**config.mk**
```make
export PLATFORM = ihp-sg13g2
export DESIGN_NAME = lvds_frame_capture
export DESIGN_NICKNAME = d
export VERILOG_FILES = /design/src/rtl/lvds_pkg.sv /design/src/rtl/lvds_sync_2ff.sv /design/src/rtl/lvds_frame_capture.sv
export SDC_FILE = /design/constraint.sdc
export NUM_CORES = 1
export LEC_CHECK = 0
export ABC_AREA = 1
export BUFFER_PORTS_ARGS = -buffer_cell sg13g2_buf_2
export CAP_MARGIN = 20
export CORE_UTILIZATION = 38
export DETAILED_ROUTE_END_ITERATION = 16
export SYNTH_ARGS = -nofsm -noshare
export SYNTH_HDL_FRONTEND = slang
export SYNTH_SLANG_ARGS = --single-unit
```
**constraint.sdc**
```tcl
create_clock -name CLK_IN -period 1.6 [get_ports CLK_IN]
set_input_delay 0.32 -clock CLK_IN [delete_from_list [all_inputs] [get_ports CLK_IN]]
set_output_delay 0.32 -clock CLK_IN [all_outputs]
set_load 0.02 [all_outputs]
```
**src/rtl/lvds_pkg.sv**
```systemverilog
// Shared types and default sizes for the LVDS capture framer.
// Latency: n/a (declarations only).
// Backpressure: n/a.
package lvds_pkg;

    // Default sizing of the capture path.
    localparam int LVDS_CH_DEF        = 1;
    localparam int LVDS_DW_DEF        = 15;
    localparam int LVDS_FRAME_LEN_DEF = 512;
    localparam int LVDS_FIFO_AW_DEF   = 12;

    // Width of the frame sequence and drop counters.
    localparam int LVDS_CNT_W = 16;

    // Framer states.
    typedef enum logic [1:0] {
        IDLE      = 2'd0,
        WAIT_SYNC = 2'd1,
        CAPTURE   = 2'd2
    } lvds_state_t;

    // Increment that sticks at all-ones instead of wrapping.
    function automatic logic [LVDS_CNT_W-1:0] sat_inc(input logic [LVDS_CNT_W-1:0] v);
        return (&v) ? v : v + 1'b1;
    endfunction

endpackage

```
**src/rtl/lvds_sync_2ff.sv**
```systemverilog
// Two-flop synchroniser that brings a slow level into the CLK_IN domain.
// Latency: 2 CLK_IN edges from a stable input to q.
// Backpressure: none; samples every cycle.
module lvds_sync_2ff (
    input  logic CLK_IN,
    input  logic rst_n,
    input  logic d,
    output logic q
);

    logic meta;

    // Shift the asynchronous level through two flops; both clear on reset.
    always_ff @(posedge CLK_IN or negedge rst_n) begin
        if (!rst_n) begin
            meta <= 1'b0;
            q    <= 1'b0;
        end else begin
            meta <= d;
            q    <= meta;
        end
    end

endmodule

```
**src/rtl/lvds_frame_capture.sv**
```systemverilog
// Aligns LVDS lane samples to the D_GROUP rising edge and writes fixed-length frames into a FIFO.
// Latency: pin to wr_data 2 cycles (3 with LVDS_FRAME_HEADER_EN, which also prepends a frame_seq header word).
// Backpressure: a frame starts only if fifo_wr_space covers it; otherwise it is dropped and counted.
module lvds_frame_capture
    import lvds_pkg::*;
#(
    parameter  int CH        = LVDS_CH_DEF,
    parameter  int DW        = LVDS_DW_DEF,
    parameter  int FRAME_LEN = LVDS_FRAME_LEN_DEF,
    parameter  int FIFO_AW   = LVDS_FIFO_AW_DEF,
    localparam int WORD_W    = CH * DW + 1
) (
    input  logic                  CLK_IN,
    input  logic                  rst_n,
    input  logic [CH*DW-1:0]      DATA_IN,
    input  logic                  D_GROUP,
    input  logic                  arm,
    input  logic [FIFO_AW:0]      fifo_wr_space,
    input  logic                  fifo_full,
    output logic                  wr_en,
    output logic [WORD_W-1:0]     wr_data,
    output logic                  wr_sof,
    output logic                  wr_eof,
    output logic [LVDS_CNT_W-1:0] frame_seq,
    output logic [LVDS_CNT_W-1:0] drop_cnt,
    output logic                  overflow,
    output logic                  busy
);

`ifdef LVDS_FRAME_HEADER_EN
    localparam int HDR = 1;
`else
    localparam int HDR = 0;
`endif

    // Entries a frame needs in the FIFO, and the index of its last data word.
    localparam logic [31:0]           NEED_SPACE = 32'(FRAME_LEN + HDR);
    localparam logic [LVDS_CNT_W-1:0] LAST_WORD  = LVDS_CNT_W'(FRAME_LEN - 1);

    // Word 0 is written on the sync cycle without a header, so the counter
    // then starts at 1; with a header, word 0 comes one cycle later.
    localparam logic [LVDS_CNT_W-1:0] FIRST_CNT  = LVDS_CNT_W'(1 - HDR);

    logic [CH*DW-1:0]      data_r;
    logic                  group_r;
    logic                  group_d;
    logic                  sync;
    logic                  arm_s;
    logic                  space_ok;
    logic [WORD_W-1:0]     cap_word;
    logic [WORD_W-1:0]     data_word;
    logic [WORD_W-1:0]     hdr_word;
    lvds_state_t           state;
    logic [LVDS_CNT_W-1:0] word_cnt;

    // Input register stage: one flop on every pin, plus a second on the group
    // marker so its rising edge can be detected.
    always_ff @(posedge CLK_IN or negedge rst_n) begin
        if (!rst_n) begin
            data_r  <= '0;
            group_r <= 1'b0;
            group_d <= 1'b0;
        end else begin
            data_r  <= DATA_IN;
            group_r <= D_GROUP;
            group_d <= group_r;
        end
    end

    assign sync     = group_r & ~group_d;
    assign cap_word = {group_r, data_r};
    assign space_ok = 32'(fifo_wr_space) >= NEED_SPACE;
    assign hdr_word = WORD_W'(frame_seq);

    lvds_sync_2ff u_arm_sync (
        .CLK_IN (CLK_IN),
        .rst_n  (rst_n),
        .d      (arm),
        .q      (arm_s)
    );

`ifdef LVDS_FRAME_HEADER_EN
    logic [WORD_W-1:0] cap_word_d;

    // Extra data stage so the header word can occupy the sync cycle while
    // data word 0 follows one cycle behind it.
    always_ff @(posedge CLK_IN or negedge rst_n) begin
        if (!rst_n) begin
            cap_word_d <= '0;
        end else begin
            cap_word_d <= cap_word;
        end
    end

    assign data_word = cap_word_d;
`else
    assign data_word = cap_word;
`endif

    // Framer FSM: waits for an armed sync with enough space, then streams
    // FRAME_LEN words; all FIFO-side outputs are registered here.
    always_ff @(posedge CLK_IN or negedge rst_n) begin
        if (!rst_n) begin
            state     <= IDLE;
            word_cnt  <= '0;
            wr_en     <= 1'b0;
            wr_data   <= '0;
            wr_sof    <= 1'b0;
            wr_eof    <= 1'b0;
            frame_seq <= '0;
            drop_cnt  <= '0;
            overflow  <= 1'b0;
            busy      <= 1'b0;
        end else begin
            wr_en  <= 1'b0;
            wr_sof <= 1'b0;
            wr_eof <= 1'b0;

            // A strobe presented while the FIFO is full loses that word.
            if (wr_en && fifo_full) begin
                overflow <= 1'b1;
            end

            case (state)
                IDLE: begin
                    if (arm_s) begin
                        state <= WAIT_SYNC;
                    end
                end

                WAIT_SYNC: begin
                    if (!arm_s) begin
                        state <= IDLE;
                    end else if (sync) begin
                        if (space_ok) begin
                            state    <= CAPTURE;
                            busy     <= 1'b1;
                            wr_en    <= 1'b1;
                            wr_sof   <= 1'b1;
                            wr_data  <= (HDR != 0) ? hdr_word : data_word;
                            word_cnt <= FIRST_CNT;
                        end else begin
                            drop_cnt <= sat_inc(drop_cnt);
                        end
                    end
                end

                CAPTURE: begin
                    // Syncs and arm changes are ignored until the frame ends.
                    wr_en    <= 1'b1;
                    wr_data  <= data_word;
                    word_cnt <= word_cnt + 1'b1;
                    if (word_cnt == LAST_WORD) begin
                        wr_eof    <= 1'b1;
                        frame_seq <= frame_seq + 1'b1;
                        busy      <= 1'b0;
                        state     <= arm_s ? WAIT_SYNC : IDLE;
                    end
                end

                default: begin
                    state <= IDLE;
                    busy  <= 1'b0;
                end
            endcase
        end
    end

endmodule

```
# After elaboration in Yosys (flattened, before gate mapping)
# Index checks and enable logic that the tools add are counted.
# Widths: inputs -> output; s select.
# op_classes
muxes	27
n_reduce_logical	9
addsub	3
order_cmp	1
eq_ne	10
n_bitwise	5
# ops
op	count
$mux 16	6
$pmux 16 s2	2
$add 16x1->16 const B	3
$eq 16x9->1 const B	1
$reduce_and 16->1	1
$ge 13x10->1 const B	1
$mux 1	11
$mux 2	5
$reduce_and 5->1	2
$reduce_and 4->1	2
$ne 2x2->1 const B	3
$ne 3x3->1 const B	2
$pmux 2 s3	1
$ne 2x1->1 const B	2
$not 1->1	4
$pmux 1 s3	1
$eq 2x1->1 const B	1
$eq 2x2->1 const B	1
$logic_not 2->1	1
$pmux 1 s2	1
$reduce_and 2->1	1
$reduce_bool 2->1	1
$and 1x1->1	1
$logic_and 1x1->1	1
# totals
output_inout_bits	53
inputBits	33
register_bits	90
word_cells	70

# Logic depth before layout (Yosys ltp)
# Gate-level depths: netlist of the first run.
# logic_depth
depth_word	5
ltp_mapped	14
mapped_depth_nobuf	14

# Cells and area by module
# A second synthesis of the first run with hierarchy kept.
# unflattened
cells_unflattened	344
hier_area_um2	6842.1
# by_module_without_submodules
mod	seq_area_each_um2	instances	cells_per_inst	area_per_inst_um2
lvds_frame_capture	4311.0	1	342	6744.1
lvds_sync_2ff	98.0	1	2	98.0

# Worst setup path before layout of the first run
# Ideal clock, no wire load.
# synth_path
path_type	reg-to-reg
start	register drop_cnt[0]
end	register drop_cnt[4]
synth_period_minus_slack_ps	1662
setup_time_ps	119
path_stages_with_launch	13
path_slack_ps	-62
required_ps	1481
t_arrival_ps	1543
path_buffers	2
path_cell_list	dfrbpq_1 nand2_2 nor3_2 nand4_1 nor3_2 nand4_1 nor3_2 nand3_1 buf_4 nand2_2 buf_8 nand2_2 nand2_2
# synth_between
elab_chain_len	3
word_cells_on_any_way	4
classes_between	add/sub: 1; bitwise: 1; reduce/logical: 2
# synth_lines
item	line_no	source
start: declaration	lvds_frame_capture.sv:25	output logic [LVDS_CNT_W-1:0] drop_cnt,
start signal: assignment	lvds_frame_capture.sv:143	drop_cnt <= sat_inc(drop_cnt);
parallel branches: the longest is 3 deep, another holds $add 16x1->16	--	
# Several ways; the timed one is not identified.
# A chain may end at the register's enable or synchronous reset.

# Worst setup path after layout of the first run
# layout_path
start	register drop_cnt[0]
end	register drop_cnt[5]
# The elaborated chain is that of the path after synthesis.

==> impl_metrics.csv, run 1 <==
group,metric,value,unit
grt,grt_pass1_vias,2868,
routing,drc,0,
logic_synthesis,ys_types,26,
clocking,cts-root-buf,"buf_4",
final_layout,diodes,0,
logic_synthesis,synth_warnings,1,
routing,final_antenna_net_count,0,
place,dp_cells,476,
worst_setup_path,r2r_slack,40,ps
routing,num_vias,2849,
grt,grt.overflow.total,0,
sta,timing.final.crit_period,1561,ps
sta,hold_viol,0,
worst_setup_path,cp.required,1820,ps
logic_synthesis,ys_ff_latch,90,
final_layout,final_cells,520,
floorplanning,initial_core_util,39.17,%
worst_setup_path,crit_type,"flop to flop",
sta,tightestPinTransition,260.7,ps
routing,metal4_length,190,um
min_path,holdPathStages,1,
worst_setup_path,cp-start-kind,"flop",
place,dp_hpwl,8927,um
sta,timing.fmax,640.8,MHz
min_path,worstHoldEndpoint,"data_r[10]",
logic_synthesis,synthCells,365,
logic_synthesis,syn_avg_cell_area,19.29,um^2
power_and_ir_drop,finalPower,5.625,mW
power_and_ir_drop,leakage,627.9,nW
floorplanning,die_area,29280,um^2
floorplanning,tap-cell-count,0,
sta,setup_violations,0,
place,placed_cell_area,8023,um^2
worst_setup_path,cp_max_fo,7,
grt,grt_pass1_wl,18300,um
floorplanning,pin_count,86,
power_and_ir_drop,powerDensity,646.1,nW/um^2
sta,fin_crit_sh,97.53,%
place,gp_congestion,0.4878,
floorplanning,fp.dieW,171.1,um
clocking,cts_inserted_buffers,17,
worst_setup_path,rr_worst_depth,10,
routing,wl_per_cell,22.87,um
clocking,cts_tree,"done",
routing,wl_metal2,6644,um
place,port_buffers,76,
clocking,cts.sinks,90,
final_layout,final_area,8707,um^2
sta,rsz0062_at_grt,"true",
worst_setup_path,arrival,1780,ps
logic_synthesis,synth_seq_area_share,62.63,%
sta,relSlewSlack,89.60,%
floorplanning,core_area,17970,um^2
routing,via_per_inst,5.479,
grt,antenna_found_initial,0,
outcome,status,"complete, but fails checks",
routing,drtPass1Iterations,4,
routing,wirelength,11890,um
final_layout,utilization,48.45,%
min_path,min-delay-start,"DATA_IN[10]",
floorplanning,rows,35,
clocking,clk_path_buf_depth,2,
min_path,hp-class,"primary input to flop",
routing,drt_iter0_markers,140,
grt,grt_usage,5.503,%
sta,maxSlewViolCount,0,
final_layout,drive_gt1_share,31.54,%
worst_setup_path,worstReg2RegEnd,"drop_cnt[5]",
clocking,clkTransAtPathRegs,40,ps
clocking,htreeDepth,4,
outcome,violations,"max-fanout violations",
logic_synthesis,synth_flop_cell,"dfrbpq_1",
sta,drv_fanout,1,
logic_synthesis,syn-cell-area,7040,um^2
flow_run,max_cap_violations,0,
sta,finClkSkew,4.191,ps
grt,grt_max_degree,17,
floorplanning,die_h,171.1,um
final_layout,num-nets-final,549,
final_layout,syn_to_final_growth,23.69,%
worst_setup_path,cp-end-kind,"flop",
worst_setup_path,worstReg2RegStart,"drop_cnt[0]",
clocking,clock_latency,330,ps
power_and_ir_drop,peakVddDrop,11.79,mV
routing,dr_wl_metal3,5056,um
logic_synthesis,syn_nets,398,
==> synthesized netlist by cell type (2+ instances only) <==
master | number | area [um^2]
a21oi_1 | 21 | 190.5
a21o_1 | 2 | 25.40
nor3_2 | 4 | 65.32
nor4_1 | 3 | 32.66
nand3_1 | 25 | 226.8
o21ai_1 | 12 | 108.9
dfrbpq_1 | 90 | 4409
xor2_1 | 5 | 72.58
inv_1 | 43 | 234.1
buf_1 | 4 | 29.03
nand2_2 | 25 | 272.2
and2_1 | 2 | 18.14
buf_4 | 2 | 29.03
nand4_1 | 5 | 54.43
nor2b_1 | 7 | 63.50
xnor2_1 | 21 | 304.8
nor2_2 | 3 | 32.66
nor2_1 | 20 | 145.2
nor3_1 | 11 | 99.79
mux2_1 | 15 | 272.2
nand2_1 | 40 | 290.3
==> layout by cell type, fill, tap and decap left out, drive strengths merged <==
cell type,instances
buf,157
dfrbpq,90
nand2,65
inv,49
nand3,25
nor2,23
xnor2,21
a21oi,21
mux2,15
nor3,15
o21ai,12
nor2b,7
nand4,5
xor2,5
nor4,3
and2,2
a21o,2
and3,1
nand2b,1
or2,1
==> worst max-delay path by stage <==
stage	start	cells past startpoint	to	slack (ps)
final	drop_cnt[0]	10	drop_cnt[5]	40
after global routing	drop_cnt[0]	11	drop_cnt[0]	-120
after CTS	drop_cnt[0]	11	drop_cnt[8]	5
after detailed placement	frame_seq[2]	10	frame_seq[15]	-70
after global placement	drop_cnt[0]	10	drop_cnt[11]	60
after floorplan	drop_cnt[0]	12	drop_cnt[4]	-5
==> flip-flops by register name, summed over array words and instances (netlist names), 2 cells and up <==
| signal | flops |
|---|---|
| word_cnt | 16 |
| frame_seq | 16 |
| state | 2 |
| wr_data | 16 |
| drop_cnt | 16 |
| data_r | 15 |
==> report_power, final <==
| group | internal (mW) | switching [mW] |
|---|---|---|
| Sequential | 3.48 | 0.101 |
| Clock | 0.764 | 0.553 |
| Combinational | 0.338 | 0.385 |
==> through the flow <==
stage                     hold slack [ps]  setup TNS (ps)  setup WS [ps]
after floorplan                     183.6          -39.07         -4.619
after global placement              186.4               0          57.38
after detailed placement            186.5          -125.8         -73.28
after CTS                           55.63               0          4.693
after global routing                38.32           -1733         -120.1
final                               73.55               0          39.47
==> timing repair <==
item	in CTS	in global routing
setup endpoints to repair	19	30
hold buffers	0	0
hold endpoints to repair	0	0
pin swaps	4	22
gates resized for setup	5	20
setup buffers	5	19
==> kinds of logic (layout without fill, tap and decap cells) <==
group / Yosys count / in the layout / synth area share [%]
AOI/OAI and AO/OA: 35 / 35 / 4.613
buffers and inverters: 51 / 206 / 4.613
and+or+nand+nor: 148 / 148 / 18.92
DFF: 90 / 90 / 62.63
xor gates and xnor gates: 26 / 26 / 5.361
muxes: 15 / 15 / 3.866
==> layer usage <==
| layer | up-vias | track usage (%) | part of all wire (%) |
|---|---|---|---|
| Metal5 | - | 0 | 0 |
| Metal4 | 0 | 0.03106 | 1.6 |
| Metal3 | 31 | 8.401 | 43 |
| Metal2 | 1258 | 14.19 | 56 |
| Metal1 | 1560 | - | - |
==> critical path, stage by stage (launching register included) <==
cell      delay [ps]
dfrbpq_2         210
nand2_2           70
nor3_2           110
nand4_1          160
nor3_2           150
nand4_1          170
nor3_2           140
nand3_1          160
buf_2            160
nand3_1           70
nand2_2           50
==> layout make-up <==
type                    count  area (um^2)
inverters                  43        235.9
clock buffers              17        391.9
clock inverters             6        32.66
flip-flops and latches     90         4422
multi-input cells         224         2380
fillers                  1041         9264
repair buffers            140         1245
(Power assumes the default switching activity.)
==> run 2, diff against run 1 <==
- CORE_UTILIZATION: 38 -> 49
- PLACE_DENSITY: default -> 0.77
==> run 2 against run 1 <==
  * The flow still finishes with violations (max-fanout violations)
  * Count of clock-buffer cells in the layout up 9
  * Flip-flop and latch count stayed put
  * Clock skew is essentially flat
  * Clock power up 5%
  * First-iteration DRC count fell by 19%
  * Register-to-register slack got worse by 20 ps
==> impl_metrics.csv, run 2 (synthesized netlist as in run 1, its figures left out) <==
group,metric,value,unit
sta,finClkSkew,4.591,ps
grt,grt_max_degree,17,
final_layout,syn_to_final_growth,23.84,%
worst_setup_path,critical_path_buf_inv_count,2,
grt,grt.overflow.total,0,
clocking,clock_latency,330,ps
power_and_ir_drop,powerDensity,656.5,nW/um^2
floorplanning,die_area,23980,um^2
routing,wl_per_cell,23.12,um
routing,wirelength,12160,um
routing,drc,0,
routing,drtPass1Iterations,4,
place,gp_congestion,0.4914,
final_layout,utilization,62.25,%
worst_setup_path,crit_type,"flop to flop",
clocking,clk_path_buf_depth,2,
grt,grt_usage,6.916,%
sta,timing.final.crit_period,1584,ps
final_layout,drive_gt1_share,29.09,%
sta,hold_viol,0,
grt,grt_pass1_vias,2942,
routing,wl_metal2,6720,um
final_layout,final_cells,526,
worst_setup_path,cp.required,1820,ps
outcome,violations,"max-fanout violations",
clocking,clkTransAtPathRegs,40,ps
floorplanning,tap-cell-count,0,
clocking,cts-root-buf,"buf_4",
place,pre_cts_ws,-53.29,ps
floorplanning,fp.dieW,154.9,um
routing,metal4_length,153,um
sta,finalWorstSetupSlack,15.73,ps
grt,grt_pass1_wl,19190,um
routing,num_vias,2861,
clocking,htreeDepth,4,
outcome,status,"complete, but fails checks",
worst_setup_path,critPathTopFamily,"simple AND/OR/NAND/NOR gates",
routing,drt_iter0_markers,113,
clocking,cts_tree,"done",
sta,drv_fanout,1,
floorplanning,core_area,14010,um^2
place,placed_cell_area,8018,um^2
worst_setup_path,cp-start-kind,"flop",
power_and_ir_drop,finalPower,5.724,mW
sta,fin_crit_sh,99.02,%
worst_setup_path,slowest_delay,210,ps
worst_setup_path,cp-end-kind,"flop",
flow_run,max_cap_violations,0,
sta,holdWs,79.27,ps
floorplanning,pin_count,86,
worst_setup_path,rr_worst_depth,10,
worst_setup_path,cp_cell_sequence,"inv_1, nor3_2, nand4_1, nor3_2, nand4_1, nor3_2, nand3_1, buf_2, nand3_1, nand2_2",
final_layout,num-nets-final,546,
place,dp_hpwl,9291,um
place,port_buffers,76,
worst_setup_path,arrival,1800,ps
final_layout,layout_common_cells,"dfrbpq_1, buf_2, buf_1",
routing,via_per_inst,5.439,
place,dp_cells,475,
min_path,hp-class,"primary input to flop",
clocking,cts_inserted_buffers,17,
worst_setup_path,cp_num_cells,10,
power_and_ir_drop,peakVddDrop,10.70,mV
floorplanning,rows,31,
worst_setup_path,worst_path_max_delay_cell,"dfrbpq_2",
min_path,holdPathStages,1,
final_layout,final_area,8718,um^2
grt,antenna_found_initial,0,
floorplanning,initial_core_util,50.27,%
routing,dr_wl_metal3,5274,um
final_layout,diodes,0,
power_and_ir_drop,leakage,384.0,nW
worst_setup_path,path_common_cell,"nor3_2",
sta,timing.fmax,631.2,MHz
sta,tightestPinTransition,234.6,ps
routing,final_antenna_net_count,0,
sta,maxSlewViolCount,0,
worst_setup_path,cp_max_fo,7,
final_layout,final_common_cell,"dfrbpq_1",
sta,setup_tns,0,ps
sta,rsz0062_at_grt,"true",
floorplanning,die_h,154.9,um
sta,relSlewSlack,90.64,%
sta,setup_violations,0,
clocking,cts.sinks,90,
run 2: area by class of cell:
class,instances,area [um^2]
clock buffer,26,457.2
clock inverter,6,32.66
fill,711,5287
inverter,43,237.7
multi-input combinational,224,2350
sequential,90,4420
timing repair buffer,137,1221
run 2: power by group:
part | switching (mW) | total, mW | internal [mW]
Combinational | 0.393 | 0.733 | 0.340
Clock | 0.566 | 1.39 | 0.827
Sequential | 0.114 | 3.60 | 3.48
run 2: path summary, 6_finish.rpt:
check,from,end,slack [ps]
worst max register to register,drop_cnt[2],drop_cnt[5],20
min in group asynchronous,rst_n,drop_cnt[4],260
worst min-delay path,D_GROUP,group_r,80
worst min register to register,u_arm_sync.meta,u_arm_sync.q,200
worst max-delay path,drop_cnt[2],drop_cnt[5],20
max in group asynchronous,rst_n,wr_data[11],860
run 2: layer usage:
metal	vias to the layer above	part of all wire, %	global-route usage [%]
Metal1	1569	-	-
Metal2	1260	55	17.76
Metal3	29	43	10.71
Metal4	3	1.3	0
Metal5	-	0.12	0
run 2: timing repair:
| item | CTS | global route |
|---|---|---|
| hold buffers | 0 | 0 |
| gates resized for setup | 2 | 17 |
| pin swaps | 2 | 11 |
| setup endpoints to repair | 3 | 32 |
| setup buffers | 2 | 17 |
==> run 3, diff against run 2 <==
- CORE_UTILIZATION: 49 -> 50
- PLACE_DENSITY: 0.77 -> 0.76
- clock period: 1.6 -> 1.8 ns (I/O delays scaled with it)
==> run 3 against run 2 <==
  * The flow still finishes with violations (max-fanout violations)
  * Register-to-register slack improved by 100 ps
  * Flip-flop and latch count unchanged
  * Clock skew about the same
  * Sequential share of layout area increased by 1.0 points
  * Wire length decreased by 4.1%
  * Maximum frequency decreased by 5.7%
  * Via count decreased by 0.98%
  * Clock power decreased by 16%
  * First-iteration DRC count increased by 21%
  * Non-clock buffer count decreased by 7
  * Worst hold slack improved by 32 ps
  * Largest cell class unchanged
  * Highest routed layer is now Metal4
==> impl_metrics.csv, run 3 (synthesized netlist as in run 1, its figures left out) <==
group,metric,value,unit
sta,relSlewSlack,89.55,%
routing,num_vias,2833,
final_layout,layout_common_cells,"dfrbpq_1, buf_2, inv_1, buf_1, nand2_1",
clocking,clk_path_buf_depth,2,
clocking,htreeDepth,4,
clocking,cts_inserted_buffers,17,
final_layout,syn_to_final_growth,21.16,%
sta,timing.fmax,595.5,MHz
grt,grt_pass1_wl,18240,um
min_path,hp-class,"primary input to flop",
clocking,cts-root-buf,"buf_4",
clocking,cts.sinks,90,
min_path,worstHoldEndpoint,"data_r[9]",
sta,setup_violations,0,
floorplanning,core_area,13840,um^2
sta,timing.final.crit_period,1679,ps
routing,drtPass1Iterations,4,
worst_setup_path,r2r_slack,120,ps
final_layout,num-nets-final,539,
sta,tightestPinTransition,262.0,ps
place,placed_cell_area,7905,um^2
worst_setup_path,worstReg2RegStart,"drop_cnt[2]",
floorplanning,pin_count,86,
routing,wirelength,11670,um
floorplanning,tap-cell-count,0,
outcome,status,"complete, but fails checks",
sta,maxSlewViolCount,0,
worst_setup_path,crit_type,"flop to flop",
sta,drv_fanout,1,
floorplanning,die_area,23610,um^2
final_layout,drive_gt1_share,27.06,%
final_layout,final_area,8529,um^2
routing,drc,0,
floorplanning,initial_core_util,50.88,%
grt,grt_max_degree,17,
min_path,min-delay-start,"DATA_IN[9]",
grt,grt.overflow.total,0,
power_and_ir_drop,leakage,386.6,nW
final_layout,final_common_cell,"dfrbpq_1",
place,port_buffers,76,
floorplanning,rows,31,
routing,drt_iter0_markers,137,
worst_setup_path,arrival,1890,ps
routing,wl_per_cell,22.88,um
routing,final_antenna_net_count,0,
grt,antenna_found_initial,0,
power_and_ir_drop,finalPower,4.971,mW
power_and_ir_drop,powerDensity,582.8,nW/um^2
clocking,clkTransAtPathRegs,40,ps
worst_setup_path,cp.required,2010,ps
routing,via_per_inst,5.555,
grt,grt_usage,6.784,%
min_path,holdPathStages,1,
outcome,violations,"max-fanout violations",
floorplanning,die_h,153.7,um
place,gp_congestion,0.4837,
worst_setup_path,cp-start-kind,"flop",
worst_setup_path,cp_max_fo,5,
worst_setup_path,rr_worst_depth,11,
final_layout,num-fill-cells,693,
place,dp_hpwl,8796,um
worst_setup_path,cp-end-kind,"flop",
sta,hold_viol,0,
clocking,clock_latency,330,ps
flow_run,max_cap_violations,0,
floorplanning,fp.dieW,153.7,um
sta,fin_crit_sh,93.30,%
clocking,cts_tree,"done",
final_layout,diodes,0,
power_and_ir_drop,peakVddDrop,6.368,mV
sta,finClkSkew,4.870,ps
worst_setup_path,worstReg2RegEnd,"drop_cnt[2]",
grt,grt_pass1_vias,2869,
run 3: layout make-up:
type / count / area (um^2) / area share [%]
Multi-Input combinational cell: 224 / 2339 / 27.42
Sequential cell: 90 / 4413 / 51.73
Clock inverter: 6 / 32.66 / 0.3829
Inverter: 43 / 234.1 / 2.744
Timing Repair Buffer: 130 / 1119 / 13.12
Clock buffer: 17 / 391.9 / 4.595
run 3: layer usage:
layer / vias up / routed length [um] / global-route usage [%]
Metal2: 1251 / 6707 / 17.92
Metal3: 40 / 4804 / 10.16
Metal4: 0 / 157 / 0
Metal1: 1542 / - / -
Metal5: - / 0 / 0
run 3: stage by stage:
| stage | worst slack, ps | setup TNS [ps] | hold WS, ps | util, % | cells |
|---|---|---|---|---|---|
| after floorplan | 137.9 | 0 | 183.6 | - | 365 |
| after global placement | 106.6 | 0 | 189.2 | 57.13 | 468 |
| after detailed placement | -35.62 | -35.62 | 186.1 | 57.13 | 468 |
| after CTS | 23.31 | 0 | 94.31 | 60.25 | 491 |
| after global routing | -23.96 | -53.28 | 71.26 | 61.64 | 510 |
| final | 120.6 | 0 | 111.0 | 61.64 | 510 |
run 3: how the worst max path moves through the flow:
| stage | from | to | slack, ps | depth (start not counted) |
|---|---|---|---|---|
| final | drop_cnt[2] | drop_cnt[2] | 120 | 11 |
| after global routing | drop_cnt[2] | drop_cnt[2] | -20 | 11 |
| after CTS | frame_seq[2] | frame_seq[15] | 20 | 11 |
| after detailed placement | frame_seq[2] | frame_seq[15] | -40 | 11 |
| after global placement | drop_cnt[1] | drop_cnt[0] | 110 | 11 |
| after floorplan | drop_cnt[0] | drop_cnt[4] | 140 | 12 |
run 3: repair_timing:
| item | in CTS | in global routing |
|---|---|---|
| pin swaps | 0 | 9 |
| endpoints found under the setup margin | 1 | 26 |
| gates resized for setup | 1 | 10 |
| hold buffers | 0 | 0 |
| setup buffers | 0 | 19 |
run 3: worst max-delay path, cell delays in order, from the launching register on:
cell and delay [ps]:
dfrbpq_1 230, inv_1 80, nor3_2 120, nand4_1 200
nor3_2 110, nand4_1 150, nor3_2 150, nand3_1 220
buf_1 110, buf_1 90, nand3_1 40, nand2_1 60
run 3: where the power goes:
group | internal (mW) | switching (mW) | total (mW)
Sequential | 3.09 | 0.0966 | 3.19
Combinational | 0.277 | 0.336 | 0.613
Clock | 0.680 | 0.490 | 1.17
